File: config.mk
export PLATFORM = ihp-sg13g2
export DESIGN_NAME = mem_port_arbiter_flat
export DESIGN_NICKNAME = d
export VERILOG_FILES = /design/src/rtl/mem_port_arbiter_if.sv /design/src/rtl/mem_port_arbiter.sv /design/src/flat_wrapper.sv
export SDC_FILE = /design/constraint.sdc
export NUM_CORES = 1
export LEC_CHECK = 0
export ABC_AREA = 1
export BUFFER_PORTS_ARGS = -buffer_cell sg13g2_buf_2
export CAP_MARGIN = 5
export CORE_MARGIN = 20
export CORE_UTILIZATION = 37
export DETAILED_ROUTE_END_ITERATION = 6
export GPL_ROUTABILITY_DRIVEN = 0
export PLACE_DENSITY = 0.71
export SETUP_SLACK_MARGIN = 0.1
export SLEW_MARGIN = 15
export SYNTH_ARGS = -nofsm -noshare
export SYNTH_HDL_FRONTEND = slang
export SYNTH_SLANG_ARGS = --single-unit
File: constraint.sdc
create_clock -name i_clk -period 3 [get_ports i_clk]
set_input_delay 0.3 -clock i_clk [delete_from_list [all_inputs] [get_ports i_clk]]
set_output_delay 0.3 -clock i_clk [all_outputs]
set_load 0.03 [all_outputs]
File: src/rtl/mem_port_arbiter_if.sv
// mem_port_arbiter_if: core, debug and memory-side signals of the shared memory port
interface mem_port_arbiter_if;
  logic        i_core_req;
  logic        i_core_we;
  logic [31:0] i_core_addr;
  logic [31:0] i_core_wdata;
  logic [3:0]  i_core_bmask;
  logic        o_core_gnt;
  logic        o_core_rvalid;
  logic [31:0] o_core_rdata;
  logic        o_core_stall;
  logic        i_dbg_req;
  logic        i_dbg_we;
  logic [31:0] i_dbg_addr;
  logic [31:0] i_dbg_wdata;
  logic [3:0]  i_dbg_bmask;
  logic        o_dbg_gnt;
  logic        o_dbg_rvalid;
  logic [31:0] o_dbg_rdata;
  logic        o_mem_req;
  logic        o_mem_we;
  logic [31:0] o_mem_addr;
  logic [31:0] o_mem_wdata;
  logic [3:0]  o_mem_bmask;
  logic [31:0] i_mem_rdata;
  modport slave (
    input  i_core_req, i_core_we, i_core_addr, i_core_wdata, i_core_bmask,
    output o_core_gnt, o_core_rvalid, o_core_rdata, o_core_stall,
    input  i_dbg_req, i_dbg_we, i_dbg_addr, i_dbg_wdata, i_dbg_bmask,
    output o_dbg_gnt, o_dbg_rvalid, o_dbg_rdata,
    output o_mem_req, o_mem_we, o_mem_addr, o_mem_wdata, o_mem_bmask,
    input  i_mem_rdata
  );
  modport master (
    output i_core_req, i_core_we, i_core_addr, i_core_wdata, i_core_bmask,
    input  o_core_gnt, o_core_rvalid, o_core_rdata, o_core_stall,
    output i_dbg_req, i_dbg_we, i_dbg_addr, i_dbg_wdata, i_dbg_bmask,
    input  o_dbg_gnt, o_dbg_rvalid, o_dbg_rdata,
    input  o_mem_req, o_mem_we, o_mem_addr, o_mem_wdata, o_mem_bmask,
    output i_mem_rdata
  );
endinterface

File: src/rtl/mem_port_arbiter.sv
// mem_port_arbiter: shares one fixed-latency memory port between core and debug masters; ARB_STARVE_GUARD_EN enables the debug starvation guard
module mem_port_arbiter #(
  parameter int MEM_LAT    = 1,
  parameter int STARVE_MAX = 8
) (
  input logic               i_clk,
  input logic               i_reset,
  mem_port_arbiter_if.slave bus
);
  typedef enum logic [1:0] {IDLE, ISSUE, WAIT, RESP} state_t;
  state_t      r_state, w_next;
  logic [3:0]  r_lat;
  logic        r_sel_dbg, r_we;
  logic [31:0] r_addr, r_wdata;
  logic [3:0]  r_bmask;
  logic [31:0] r_core_rdata, r_dbg_rdata;
  logic        w_idle, w_pick_dbg, w_guard, w_done, w_core_gnt, w_dbg_gnt;
  if (MEM_LAT < 1 || MEM_LAT > 15 || STARVE_MAX < 1 || STARVE_MAX > 255) begin : g_param_chk
    $error("mem_port_arbiter: MEM_LAT or STARVE_MAX out of range");
  end
  assign w_idle     = r_state == IDLE;
  assign w_done     = r_state == WAIT && r_lat == 4'd0;
  assign w_pick_dbg = bus.i_dbg_req & (~bus.i_core_req | w_guard);
`ifdef ARB_STARVE_GUARD_EN
  logic [7:0] r_starve;
  // Count contested core wins, saturating; a debug win restarts the count
  always_ff @(posedge i_clk)
    if (i_reset) r_starve <= '0;
    else if (w_dbg_gnt) r_starve <= '0;
    else if (w_core_gnt && bus.i_dbg_req && r_starve != 8'(STARVE_MAX)) r_starve <= r_starve + 8'd1;
  assign w_guard = r_starve == 8'(STARVE_MAX);
`else
  assign w_guard = 1'b0;
`endif
  // State register
  always_ff @(posedge i_clk)
    if (i_reset) r_state <= IDLE;
    else r_state <= w_next;
  // Next state and same-cycle grants; grants only ever come from IDLE
  always_comb begin
    w_next     = r_state;
    w_core_gnt = w_idle & bus.i_core_req & ~w_pick_dbg;
    w_dbg_gnt  = w_idle & w_pick_dbg;
    if (w_core_gnt || w_dbg_gnt) w_next = ISSUE;
    else if (r_state == ISSUE) w_next = WAIT;
    else if (w_done) w_next = RESP;
    else if (r_state == RESP) w_next = IDLE;
  end
  // Latch the winner's payload, run the latency counter and capture read data
  always_ff @(posedge i_clk)
    if (i_reset) begin
      r_sel_dbg    <= 1'b0;
      r_we         <= 1'b0;
      r_addr       <= '0;
      r_wdata      <= '0;
      r_bmask      <= '0;
      r_lat        <= '0;
      r_core_rdata <= '0;
      r_dbg_rdata  <= '0;
    end else begin
      if (w_core_gnt || w_dbg_gnt) begin
        r_sel_dbg <= w_dbg_gnt;
        r_we      <= w_dbg_gnt ? bus.i_dbg_we    : bus.i_core_we;
        r_addr    <= w_dbg_gnt ? bus.i_dbg_addr  : bus.i_core_addr;
        r_wdata   <= w_dbg_gnt ? bus.i_dbg_wdata : bus.i_core_wdata;
        r_bmask   <= w_dbg_gnt ? bus.i_dbg_bmask : bus.i_core_bmask;
      end
      if (r_state == ISSUE) r_lat <= 4'(MEM_LAT - 1);
      else if (r_state == WAIT && r_lat != 4'd0) r_lat <= r_lat - 4'd1;
      if (w_done && !r_sel_dbg) r_core_rdata <= r_we ? '0 : bus.i_mem_rdata;
      if (w_done && r_sel_dbg) r_dbg_rdata <= r_we ? '0 : bus.i_mem_rdata;
    end
  assign bus.o_core_gnt    = w_core_gnt;
  assign bus.o_dbg_gnt     = w_dbg_gnt;
  assign bus.o_core_rvalid = r_state == RESP && !r_sel_dbg;
  assign bus.o_dbg_rvalid  = r_state == RESP && r_sel_dbg;
  assign bus.o_core_rdata  = r_core_rdata;
  assign bus.o_dbg_rdata   = r_dbg_rdata;
  assign bus.o_core_stall  = bus.i_core_req & ~bus.o_core_rvalid;
  assign bus.o_mem_req     = r_state == ISSUE;
  assign bus.o_mem_we      = r_we;
  assign bus.o_mem_addr    = r_addr;
  assign bus.o_mem_wdata   = r_wdata;
  assign bus.o_mem_bmask   = r_bmask;
endmodule

File: src/flat_wrapper.sv
// flat-port wrapper written by rule: the top's interface ports become plain ports
module mem_port_arbiter_flat 
#(
  parameter int MEM_LAT    = 1,
  parameter int STARVE_MAX = 8
)
  (i_clk, i_reset, bus_i_core_req, bus_i_core_we, bus_i_core_addr, bus_i_core_wdata, bus_i_core_bmask, bus_o_core_gnt, bus_o_core_rvalid, bus_o_core_rdata, bus_o_core_stall, bus_i_dbg_req, bus_i_dbg_we, bus_i_dbg_addr, bus_i_dbg_wdata, bus_i_dbg_bmask, bus_o_dbg_gnt, bus_o_dbg_rvalid, bus_o_dbg_rdata, bus_o_mem_req, bus_o_mem_we, bus_o_mem_addr, bus_o_mem_wdata, bus_o_mem_bmask, bus_i_mem_rdata);
  mem_port_arbiter_if bus_i ();
  input logic i_clk;
  input logic i_reset;
  input wire logic [$bits(bus_i.i_core_req)-1:0] bus_i_core_req;
  input wire logic [$bits(bus_i.i_core_we)-1:0] bus_i_core_we;
  input wire logic [$bits(bus_i.i_core_addr)-1:0] bus_i_core_addr;
  input wire logic [$bits(bus_i.i_core_wdata)-1:0] bus_i_core_wdata;
  input wire logic [$bits(bus_i.i_core_bmask)-1:0] bus_i_core_bmask;
  output wire logic [$bits(bus_i.o_core_gnt)-1:0] bus_o_core_gnt;
  output wire logic [$bits(bus_i.o_core_rvalid)-1:0] bus_o_core_rvalid;
  output wire logic [$bits(bus_i.o_core_rdata)-1:0] bus_o_core_rdata;
  output wire logic [$bits(bus_i.o_core_stall)-1:0] bus_o_core_stall;
  input wire logic [$bits(bus_i.i_dbg_req)-1:0] bus_i_dbg_req;
  input wire logic [$bits(bus_i.i_dbg_we)-1:0] bus_i_dbg_we;
  input wire logic [$bits(bus_i.i_dbg_addr)-1:0] bus_i_dbg_addr;
  input wire logic [$bits(bus_i.i_dbg_wdata)-1:0] bus_i_dbg_wdata;
  input wire logic [$bits(bus_i.i_dbg_bmask)-1:0] bus_i_dbg_bmask;
  output wire logic [$bits(bus_i.o_dbg_gnt)-1:0] bus_o_dbg_gnt;
  output wire logic [$bits(bus_i.o_dbg_rvalid)-1:0] bus_o_dbg_rvalid;
  output wire logic [$bits(bus_i.o_dbg_rdata)-1:0] bus_o_dbg_rdata;
  output wire logic [$bits(bus_i.o_mem_req)-1:0] bus_o_mem_req;
  output wire logic [$bits(bus_i.o_mem_we)-1:0] bus_o_mem_we;
  output wire logic [$bits(bus_i.o_mem_addr)-1:0] bus_o_mem_addr;
  output wire logic [$bits(bus_i.o_mem_wdata)-1:0] bus_o_mem_wdata;
  output wire logic [$bits(bus_i.o_mem_bmask)-1:0] bus_o_mem_bmask;
  input wire logic [$bits(bus_i.i_mem_rdata)-1:0] bus_i_mem_rdata;
  assign bus_i.i_core_req = bus_i_core_req;
  assign bus_i.i_core_we = bus_i_core_we;
  assign bus_i.i_core_addr = bus_i_core_addr;
  assign bus_i.i_core_wdata = bus_i_core_wdata;
  assign bus_i.i_core_bmask = bus_i_core_bmask;
  assign bus_o_core_gnt = bus_i.o_core_gnt;
  assign bus_o_core_rvalid = bus_i.o_core_rvalid;
  assign bus_o_core_rdata = bus_i.o_core_rdata;
  assign bus_o_core_stall = bus_i.o_core_stall;
  assign bus_i.i_dbg_req = bus_i_dbg_req;
  assign bus_i.i_dbg_we = bus_i_dbg_we;
  assign bus_i.i_dbg_addr = bus_i_dbg_addr;
  assign bus_i.i_dbg_wdata = bus_i_dbg_wdata;
  assign bus_i.i_dbg_bmask = bus_i_dbg_bmask;
  assign bus_o_dbg_gnt = bus_i.o_dbg_gnt;
  assign bus_o_dbg_rvalid = bus_i.o_dbg_rvalid;
  assign bus_o_dbg_rdata = bus_i.o_dbg_rdata;
  assign bus_o_mem_req = bus_i.o_mem_req;
  assign bus_o_mem_we = bus_i.o_mem_we;
  assign bus_o_mem_addr = bus_i.o_mem_addr;
  assign bus_o_mem_wdata = bus_i.o_mem_wdata;
  assign bus_o_mem_bmask = bus_i.o_mem_bmask;
  assign bus_i.i_mem_rdata = bus_i_mem_rdata;
  mem_port_arbiter #(.MEM_LAT(MEM_LAT), .STARVE_MAX(STARVE_MAX)) u_core (.i_clk(i_clk), .i_reset(i_reset), .bus(bus_i));
endmodule
# Word-level counts from Yosys, hierarchy flattened
# Cells that the tools add are included.
[word_totals] regBits=140 input_bits=174 output_inout_bits=139 elab_cells=46
[classes] n_addsub=1 n_eq_ne=3 n_mux=9 n_bitwise=8 n_reduce_logical=15
[ops] cell="2-to-1 mux 32 bit" count=3
[ops] cell="nonzero test 4 bit" count=2
[ops] cell="logical AND 1 bit" count=6
[ops] cell="2-to-1 mux 2 bit" count=3
[ops] cell="bitwise AND 1 bit" count=5
[ops] cell="== test 2 bit (second input constant)" count=2
[ops] cell="zero test 4 bit" count=1
[ops] cell="2-to-1 mux 4 bit" count=1
[ops] cell="OR reduction 2 bit" count=2
[ops] cell="subtractor 4 x 1 -> 4 bit (second input constant)" count=1
[ops] cell="inverter 1 bit" count=3
[ops] cell="nonzero test 3 bit" count=1
[ops] cell="== test 2 x 1 -> 1 bit (second input constant)" count=1
[ops] cell="zero test 2 bit" count=1
[ops] cell="2-to-1 mux 1 bit" count=2
[ops] cell="zero test 1 bit" count=1
[ops] cell="logical OR 1 bit" count=1

# Depth between registers and ports, before layout
# Gate-level depths: netlist of run 1.
[logic_depth] ltp_word=6 mapped_depth=9 ltp_nobuf=6

# Worst setup path after synthesis of run 1
# No wires, ideal clock.
[synth_timing] kind="register to output" startpoint="register u_core.r_sel_dbg" endpoint="output port bus_o_core_stall" arrival_time_ns=0.853 required_time_ns=2.700 path_slack_ns=1.847 path_stages_with_launch=5 n_path_buf=2 cell_sequence="dfrbpq_1 -> buf_2 -> buf_1 -> nor2_1 -> nor2_1"
[synth_via] elab_chain_cells=4
[synth_lines] item="from (decl)" line="mem_port_arbiter.sv:13" rtl="logic r_sel_dbg, r_we;"
[synth_lines] item="from (signal assigned)" line="mem_port_arbiter.sv:62" rtl="r_sel_dbg <= w_dbg_gnt;"
[synth_lines] item="zero test 1 bit" line="mem_port_arbiter.sv:75" rtl="assign bus.o_core_rvalid = r_state == RESP && !r_sel_dbg;"
[synth_lines] item="logical AND 1 bit" line="mem_port_arbiter.sv:75"
[synth_lines] item="via bus_o_core_rvalid" line="flat_wrapper.sv:17" rtl="output wire logic [$bits(bus_i.o_core_rvalid)-1:0] bus_o_core_rvalid;"
[synth_lines] item="inverter 1 bit" line="mem_port_arbiter.sv:79" rtl="assign bus.o_core_stall = bus.i_core_req & ~bus.o_core_rvalid;"
[synth_lines] item="bitwise AND 1 bit" line="mem_port_arbiter.sv:79"
[synth_lines] item="to (decl)" line="flat_wrapper.sv:19" rtl="output wire logic [$bits(bus_i.o_core_stall)-1:0] bus_o_core_stall;"
# The timed path passes the listed nets, and every way through them passes these cells.

# Worst setup path in the final report of run 1
[layout_timing] startpoint="register u_core.r_state[1]" endpoint="register u_core.r_addr[11], in the netlist u_core.bus.o_mem_addr[11]"
[layout_via] elab_chain_cells=4 elab_cells_between_ends=6 classes_between="mux: 1; bitwise: 3; reduce/logical: 2"
[layout_lines] item="from (decl)" line="mem_port_arbiter.sv:11" rtl="state_t r_state, w_next;"
[layout_lines] item="from (signal assigned)" line="mem_port_arbiter.sv:38" rtl="else r_state <= w_next;"
[layout_lines] item="zero test 2 bit (*)" line="mem_port_arbiter.sv:21" rtl="assign w_idle = r_state == IDLE;"
[layout_lines] item="bitwise AND 1 bit (2 in series)" line="mem_port_arbiter.sv:42" rtl="w_core_gnt = w_idle & bus.i_core_req & ~w_pick_dbg;"
[layout_lines] item="logical OR 1 bit" line="mem_port_arbiter.sv:61" rtl="if (w_core_gnt || w_dbg_gnt) begin"
[layout_lines] item="to (signal assigned)" line="mem_port_arbiter.sv:64" rtl="r_addr <= w_dbg_gnt ? bus.i_dbg_addr : bus.i_core_addr;"
[layout_lines] item="to (decl)" line="mem_port_arbiter.sv:14" rtl="logic [31:0] r_addr, r_wdata;"
# Mark *: on every way between the ends. The rest lies on a longest branch, timed or not.
# A chain may end at the register's enable or synchronous reset.

==> impl_metrics.json, run 1 <==
{
  "status": "complete, but fails checks",
  "violations": "max-fanout violations",
  "maxSlewViolCount": 0,
  "dp_hpwl_um": 31800,
  "io_pins": 313,
  "synth-xor-area-share": 0.000975,
  "critical_path.max_stage_delay_ns": 0.22,
  "setup_viol": 0,
  "ctsResizeCount": 0,
  "drt-total-wl_um": 38900,
  "synthTopCellsByCount": "nand2_1, nor2_1, dfrbpq_1",
  "cp_common_cell": "buf_1",
  "dp_slack_ns": 1.25,
  "yosysWarningCount": 1,
  "route.detailed.drc": 0,
  "antenna_found_initial": 0,
  "avgSynthCellArea_sq_um": 15.3,
  "numPortBuffers": 312,
  "avgViaCountPerCell": 5.13,
  "cp.required_ns": 3.24,
  "nNetsFinal": 1683,
  "worst_slack_ns": 1.22,
  "synth-simple-area-share": 0.409,
  "syn-cell-area_sq_mm": 0.0149,
  "fin_crit_sh": 0.595,
  "synth-compound-area-share": 0.0454,
  "critPathArrivalTime_ns": 2.03,
  "synth_comb_area_leader": "simple AND/OR/NAND/NOR gates",
  "synth_largest_area_cell": "dfrbpq_1",
  "holdBufCountCts": 0,
  "rsz0062_at_grt": "false",
  "grt.overflow.total": 0,
  "clk_latency_ns": 0.37,
  "synth_seq_area_share": 0.461,
  "synth_ff_type": "dfrbpq_1",
  "vias": 7787,
  "start_kind": "flop",
  "ir_worst_vdd_mv": 8.26,
  "drive_gt1_frac": 0.324,
  "p_seq_frac": 0.454,
  "crit_type": "reg -> reg",
  "power_density_mw_per_mm2": 317,
  "synth_cell_types": 25,
  "crit_slowest_cell": "dfrbpq_1",
  "synthMuxAreaShare": 0,
  "path_cells": "nor2_2, buf_1, buf_1, buf_1, buf_1, buf_1, nand4_1, nand2_1, nor2_1, nor2_1",
  "switching_share": 0.234,
  "clock_sinks": 140,
  "numCtsBuffers": 49,
  "hold_violations": 0,
  "wl_metal4_um": 574,
  "path_buf_inv": 5,
  "synth-seq-cells": 140,
  "fp.dieW_um": 241,
  "grt_start_max_net_pins": 17,
  "synth_cells": 972,
  "metal3_length_um": 20000,
  "first_global_vias": 8411,
  "initial_core_util": 0.379,
  "max_freq_mhz": 560,
  "synth.most_common_cell": "nand2_1",
  "h-tree-depth": 5,
  "grt_pass1_wl_um": 58100,
  "leakagePower_uw": 1.33,
  "internal_power_uw": 4860,
  "antenna_left": 0,
  "drt-metal2-wl_um": 18300,
  "drtIter0Drc": 325,
  "syn_to_final_growth_pct": 34.3,
  "cpLargestDelayFamily": "buffers and inverters",
  "coreArea_sq_mm": 0.0393,
  "worstHoldPathType": "in -> reg",
  "period_minus_slack_ns": 1.78,
  "nWellTaps": 0,
  "netlist.area_leader.share": 0.461,
  "row_count": 52,
  "drv_fanout": 1,
  "postLayoutCoreUtil": 0.508,
  "slew_headroom": 0.857,
  "cp-end-kind": "flop",
  "die_y_um": 241,
  "worstMarginPinSlew_ns": 0.358,
  "combPwrFrac": 0.184,
  "die-area_sq_mm": 0.0579,
  "n_antenna_cell": 0,
  "synth.area.top_cells": "dfrbpq_1, nand2_1, nor2_1",
  "grtUsageTotal": 0.0876,
  "finClkSkew_ns": 0.00850,
  "p_clk_frac": 0.362,
  "worst-path-max-fanout": 8,
  "maxCapViolCount": 0,
  "clk_pin_slew_ns": 0.03,
  "clockBufferDepth": 3,
  "cts_tree": "done",
  "routedWlPerCell_um": 25.6,
  "postCtsSetupBuffers": 0,
  "switchingPower_uw": 1490,
  "root_buffer": "buf_8",
  "first_pass_iters": 4,
  "tns_ns": 0
}
-- power groups by stage --
stage	Combinational [uW]	Sequential [uW]	Clock [uW]
CTS	1170	2880	2330
global route	1280	2900	2430
floorplan	675	3060	0
finish	1170	2880	2300
global placement	1140	2900	0
detailed placement	1160	2900	0
-- sequential cells by signal, indices dropped and copies added (netlist names) --
name                     count
u_core.bus.o_mem_addr       32
u_core.bus.o_core_rdata     32
u_core.r_state               2
u_core.r_lat                 4
u_core.bus.o_mem_bmask       4
u_core.bus.o_dbg_rdata      32
u_core.bus.o_mem_wdata      32
u_core.r_sel_dbg             1
u_core.bus.o_mem_we          1
-- worst paths after layout --
check	cells after the start	slack, ns	end	from
worst max register to register	10	1.22	u_core.bus.o_mem_addr[11]	u_core.r_state[1]
worst min register to register	2	0.29	u_core.r_lat[3]	u_core.r_lat[3]
worst min-delay path	2	0.1	u_core.r_state[0]	i_reset
worst max-delay path	10	1.22	u_core.bus.o_mem_addr[11]	u_core.r_state[1]
-- kinds of logic (layout without fill, tap and decap cells) --
kind of cell,Yosys count,after routing
compound gates,74,74
xor+xnor,1,1
buf+inv,96,504
flops,140,140
other cells,1,140
simple gates,660,660
-- placed cells by master, fill, tap and decap left out --
master      n
nor2b_2    61
and3_1      1
a21oi_1     2
nand4_1    69
nand2b_2   60
nand2_2     3
nor2_1    148
tiehi     140
o21ai_1    71
buf_16     16
buf_2     313
nor3_1      2
xor2_1      1
dfrbpq_1  140
inv_1      19
buf_8      33
buf_1     119
nand2b_1    5
or2_1       1
nor2_2      2
a221oi_1    1
nand2_1   170
nand3_1    65
nor2b_1    73
inv_2       4
-- layout make-up --
type | count | area [sq um]
tie cells | 140 | 1020
fillers | 2339 | 19300
multi-input cells | 735 | 6790
inverters | 11 | 67.1
clock buffers | 49 | 1500
clock inverters | 12 | 65.3
flip-flops and latches | 140 | 6860
repair buffers | 432 | 3700
-- metrics by stage --
step | instance area, sq um | hold WS (ns) | instances | power [uW]
2_1_floorplan | 15900 | 0.265 | 1111 | 3730
3_3_place_gp | 18400 | 0.275 | 1458 | 4040
3_5_place_dp | 18400 | 0.288 | 1458 | 4060
4_1_cts | 20000 | 0.0844 | 1519 | 6380
5_1_grt | 20000 | 0.0799 | 1519 | 6600
6_report | 20000 | 0.0976 | 1519 | 6350
-- per-layer routing --
metal | global-route usage | vias to the layer above | part of all wire
Metal4 | 0.000300 | 0 | 0.015
Metal3 | 0.161 | 117 | 0.52
Metal1 | - | 4216 | -
Metal2 | 0.192 | 3454 | 0.47
Metal5 | 0 | - | 0
No activity file was read; power rests on OpenSTA's default activity.
==> inputs of run 2 (changes only) <==
Clock period 3 ns to 1.8 ns, I/O delays scaled along.
==> impl_metrics.json, run 2 (synthesized netlist as in run 1, its figures left out) <==
{
  "fin_crit_sh": 0.794,
  "dp_slack_ns": 0.407,
  "routedWlPerCell_um": 25.2,
  "h-tree-depth": 5,
  "dp_hpwl_um": 32100,
  "numPortBuffers": 312,
  "crit_type": "reg -> out",
  "tns_ns": 0,
  "path_buf_inv": 2,
  "period_minus_slack_ns": 1.43,
  "nWellTaps": 0,
  "grtUsageTotal": 0.0868,
  "first_global_vias": 8333,
  "hold-path-endpoint": "u_core.r_sel_dbg",
  "die_y_um": 241,
  "coreArea_sq_mm": 0.0393,
  "critPathArrivalTime_ns": 1.25,
  "hold_violations": 0,
  "avgViaCountPerCell": 5.09,
  "final_cell_mix": "buf_2, nand2_1, nor2_1",
  "final_area_sq_mm": 0.0202,
  "status": "complete, but fails checks",
  "clk_latency_ns": 0.36,
  "wl_metal4_um": 524,
  "grt_start_max_net_pins": 17,
  "io_pins": 313,
  "fp.dieW_um": 241,
  "max_freq_mhz": 700,
  "setup_viol": 0,
  "cts_tree": "done",
  "grt.overflow.total": 0,
  "worstReg2RegEnd": "u_core.bus.o_mem_addr[9]",
  "violations": "max-fanout violations",
  "worst-path-max-fanout": 6,
  "numCtsBuffers": 49,
  "final_common_cell": "buf_2",
  "holdCritStartpoint": "bus_i_core_req",
  "n_antenna_cell": 0,
  "leakagePower_uw": 1.33,
  "cp-end-kind": "output pin",
  "slew_headroom": 0.893,
  "worstHoldPathType": "in -> reg",
  "critical_path.max_stage_delay_ns": 0.21,
  "vias": 7792,
  "maxSlewViolCount": 0,
  "metal3_length_um": 20100,
  "antenna_left": 0,
  "syn_to_final_growth_pct": 35.4,
  "grt_pass1_wl_um": 57700,
  "postCtsSetupBuffers": 0,
  "dpl_cell_area_sq_mm": 0.0186,
  "crit_slowest_cell": "dfrbpq_1",
  "worstMarginPinSlew_ns": 0.267,
  "power_density_mw_per_mm2": 524,
  "hold_depth": 2,
  "clock_sinks": 140,
  "first_pass_iters": 4,
  "drtIter0Drc": 292,
  "antenna_found_initial": 0,
  "drt-total-wl_um": 38700,
  "nNetsFinal": 1695,
  "rrSetupSlack_ns": 0.40,
  "drive_gt1_frac": 0.329,
  "die-area_sq_mm": 0.0579,
  "drv_fanout": 1,
  "cp.required_ns": 1.62,
  "r2r_cells": 8,
  "drt-metal2-wl_um": 18000,
  "r2r_start": "u_core.r_state[1]",
  "ir_worst_vdd_mv": 25.4,
  "power_uw": 10600,
  "worst_slack_ns": 0.371,
  "root_buffer": "buf_8",
  "cpLargestDelayFamily": "simple AND/OR/NAND/NOR gates",
  "start_kind": "flop",
  "maxCapViolCount": 0,
  "finClkSkew_ns": 0.00359,
  "clockBufferDepth": 3,
  "row_count": 52,
  "initial_core_util": 0.379,
  "path_cells": "nor2_2, nand2_2, nor2_2, buf_2, buf_2",
  "clk_pin_slew_ns": 0.03,
  "route.detailed.drc": 0,
  "rsz0062_at_grt": "false"
}
[run 2: worst max path at each step]
stage / to / cells after the start / slack (ns) / start
final: bus_o_dbg_gnt / 5 / 0.37 / u_core.r_state[1]
after CTS: bus_o_dbg_gnt / 5 / 0.17 / u_core.r_state[1]
after global routing: u_core.bus.o_mem_addr[8] / 8 / 0.23 / u_core.r_state[1]
after detailed placement: u_core.bus.o_mem_addr[9] / 8 / 0.41 / u_core.r_state[1]
after global placement: u_core.bus.o_mem_addr[9] / 8 / 0.45 / u_core.r_state[1]
after floorplan: bus_o_core_stall / 4 / 0.77 / u_core.r_sel_dbg
[run 2: per-stage QoR]
| step | hold slack [ns] | std cells | utilization |
|---|---|---|---|
| 6_report | 0.0402 | 1531 | 0.512 |
| 3_5_place_dp | 0.285 | 1469 | 0.472 |
| 3_3_place_gp | 0.277 | 1469 | 0.472 |
| 2_1_floorplan | 0.264 | 1111 | - |
| 4_1_cts | 0.00240 | 1531 | 0.512 |
| 5_1_grt | 0.0155 | 1531 | 0.512 |
[run 2: cell type report]
type                            count  area, sq um
Fill cell                        2302        19200
Timing Repair Buffer              444         3860
Sequential cell                   140         6860
Clock buffer                       49         1500
Clock inverter                     12         65.3
Tie cell                          140         1020
Multi-Input combinational cell    735         6790
Inverter                           11         67.1
[run 2: power by group]
part           total (uW)  switching [uW]  internal, uW
Combinational        1980            1180           800
Sequential           4800             135          4660
Clock                3780            1130          2650
Total               10600            2440          8120
[run 2: worst register-to-register path, stage delays in order, from the launching register on]
cell and delay [ns]:
dfrbpq_1 0.21, nor2_2 0.12, buf_1 0.24, buf_1 0.23, buf_1 0.19, nand4_1 0.14, nand2_1 0.06, nor2_1 0.04
nor2_1 0.05
[run 2: what timing repair did]
item,CTS,global route
gates resized for setup,0,1
endpoints found under the setup margin,0,1
endpoints found under the hold margin,3,0
hold buffers,1,0
[run 2: metal layers]
metal   track usage  up-vias  part of all wire
Metal3        0.162      126              0.52
Metal4     0.000826        0             0.014
Metal1            -     4234                 -
Metal5            0        -                 0
Metal2        0.186     3432              0.47
==> inputs of run 3 (changes only) <==
Settings changed: ABC_AREA 1 to 0, PLACE_DENSITY 0.71 to 0.76.
Clock period 1.8 ns to 1.3 ns, I/O delays scaled along.
==> impl_metrics.json, run 3 <==
{
  "synth_largest_area_cell": "dfrbpq_1",
  "crit_type": "reg -> out",
  "fin_crit_sh": 0.919,
  "grtUsageTotal": 0.0968,
  "power_density_mw_per_mm2": 710,
  "route.detailed.drc": 0,
  "hold_violations": 0,
  "drv_fanout": 1,
  "initial_core_util": 0.384,
  "die_y_um": 228,
  "grtUsagemetal2": 0.255,
  "tns_ns": 0,
  "drive_gt1_frac": 0.313,
  "coreArea_sq_mm": 0.0340,
  "grt_pass1_wl_um": 56700,
  "start_kind": "flop",
  "worst-path-max-fanout": 5,
  "n_fill_cell": 1784,
  "synth_cell_types": 26,
  "vias": 7691,
  "critPathArrivalTime_ns": 1.06,
  "ir_worst_vdd_mv": 14.0,
  "antenna_left": 0,
  "synth_cells": 733,
  "die-area_sq_mm": 0.0519,
  "dp_slack_ns": 0.106,
  "io_pins": 313,
  "worstMarginPinSlew_ns": 0.241,
  "status": "complete, but fails checks",
  "final_cells": 1375,
  "h-tree-depth": 5,
  "grt.overflow.total": 0,
  "maxSlewViolCount": 0,
  "path_cells": "or2_1, buf_8, buf_16, buf_16, nor2_2, buf_8",
  "period_minus_slack_ns": 1.19,
  "cp-end-kind": "output pin",
  "yosysWarningCount": 1,
  "postLayoutCoreUtil": 0.589,
  "fp.dieW_um": 228,
  "rsz0062_at_grt": "true",
  "cpLargestDelayFamily": "buffers and inverters",
  "dp_hpwl_um": 30700,
  "slew_headroom": 0.904,
  "synth.area.top_cells": "dfrbpq_1, nor3_1, mux2_1",
  "grtUsagemetal4": 0.00748,
  "synth-seq-cells": 140,
  "numCtsBuffers": 49,
  "syn-cell-area_sq_mm": 0.0130,
  "placed_cells": 1255,
  "clk_pin_slew_ns": 0.03,
  "synth.most_common_cell": "nor3_1",
  "clk_latency_ns": 0.37,
  "max_freq_mhz": 837,
  "final_cell_mix": "buf_2, nor3_1, tiehi",
  "n_antenna_cell": 0,
  "worstHoldPathType": "in -> reg",
  "root_buffer": "buf_8",
  "routedWlPerCell_um": 28.4,
  "clock_sinks": 140,
  "numPortBuffers": 312,
  "crit_slowest_cell": "dfrbpq_2",
  "synth_seq_area_share": 0.526,
  "grt_start_max_net_pins": 17,
  "first_global_vias": 7764,
  "synth_ff_type": "dfrbpq_1",
  "violations": "max-fanout violations",
  "antenna_found_initial": 0,
  "drtIter0Drc": 522,
  "leakagePower_uw": 1.03,
  "grt_util_metal3": 0.139,
  "syn_to_final_growth_pct": 53.5,
  "final_common_cell": "buf_2",
  "critical_path.max_stage_delay_ns": 0.18,
  "clockBufferDepth": 3,
  "whs_ns": 0.0211,
  "netlist.area_leader.share": 0.526,
  "first_pass_iters": 4,
  "maxCapViolCount": 0,
  "nWellTaps": 0,
  "setup_viol": 0,
  "drt-total-wl_um": 39100,
  "cp.required_ns": 1.17,
  "avgSynthCellArea_sq_um": 17.8,
  "grt.busiest_layer": "Metal2",
  "worst_slack_ns": 0.106,
  "finClkSkew_ns": 0.00520,
  "synthTopCellsByCount": "nor3_1, dfrbpq_1, a21oi_1",
  "cts_tree": "done",
  "path_buf_inv": 4,
  "row_count": 48,
  "nNetsFinal": 1539,
  "avgViaCountPerCell": 5.59
}
-- run 3: cell types whose count changed after synthesis, moves of 69 or more --
cell	previous run	this run
a21oi_1	2	74
nand2_1	170	3
o21ai_1	71	2
nor3_1	2	173
nor2_1	148	8
nor4_1	0	70
-- run 3: power by group --
group | internal, uW | switching (uW)
combinational | 1070 | 1390
sequential | 6340 | 142
clock | 3670 | 1600
-- run 3: area by class of cell --
type | count | area [sq um] | share of cell area
Timing Repair Buffer | 522 | 5270 | 0.263
Clock buffer | 49 | 1500 | 0.0751
Clock inverter | 12 | 65.3 | 0.00326
Tie cell | 140 | 1020 | 0.0508
Inverter | 37 | 201 | 0.0101
Sequential cell | 140 | 6860 | 0.343
Multi-Input combinational cell | 475 | 5100 | 0.255
-- run 3: logic make-up after synthesis --
group	count (synthesis)	share of synthesized area
AO/OA/AOI/OAI	78	0.0548
buffers and inverters	117	0.0879
flip-flops	140	0.526
multiplexers	64	0.0891
other	1	0.000557
AND/OR/NAND/NOR	333	0.242
-- run 3: stage by stage --
stage / power (uW) / instance area (sq um)
floorplan: 7810 / 14000
global placement: 8650 / 17300
detailed placement: 8700 / 17300
CTS: 14100 / 19700
global route: 14700 / 20000
finish: 14200 / 20000
-- run 3: repair_timing --
item	in CTS	in global routing
setup buffers	3	8
endpoints found under the hold margin	32	5
pin swaps	1	2
resized for setup	13	35
hold buffers	43	5
setup endpoints to repair	2	104
-- run 3: path summary, 6_finish.rpt --
path,from,to,slack (ns),depth (start not counted)
worst max-delay path,u_core.r_state[0],bus_o_dbg_gnt,0.11,6
worst min-delay path,bus_i_dbg_wdata[13],u_core.bus.o_mem_wdata[13],0.02,3
worst max register to register,u_core.r_state[0],u_core.bus.o_mem_addr[1],0.14,7
worst min register to register,u_core.bus.o_mem_addr[10],u_core.bus.o_mem_addr[10],0.29,2
-- run 3: tightest hold or removal path, cell delays in order --
cell and delay [ns]:
buf_2 0.06, nor3_1 0.10, nor4_1 0.06
-- run 3: per-layer routing --
metal / vias up / wire (um)
Metal5: - / 0
Metal2: 3549 / 21700
Metal1: 3853 / -
Metal3: 289 / 15300
Metal4: 0 / 2070
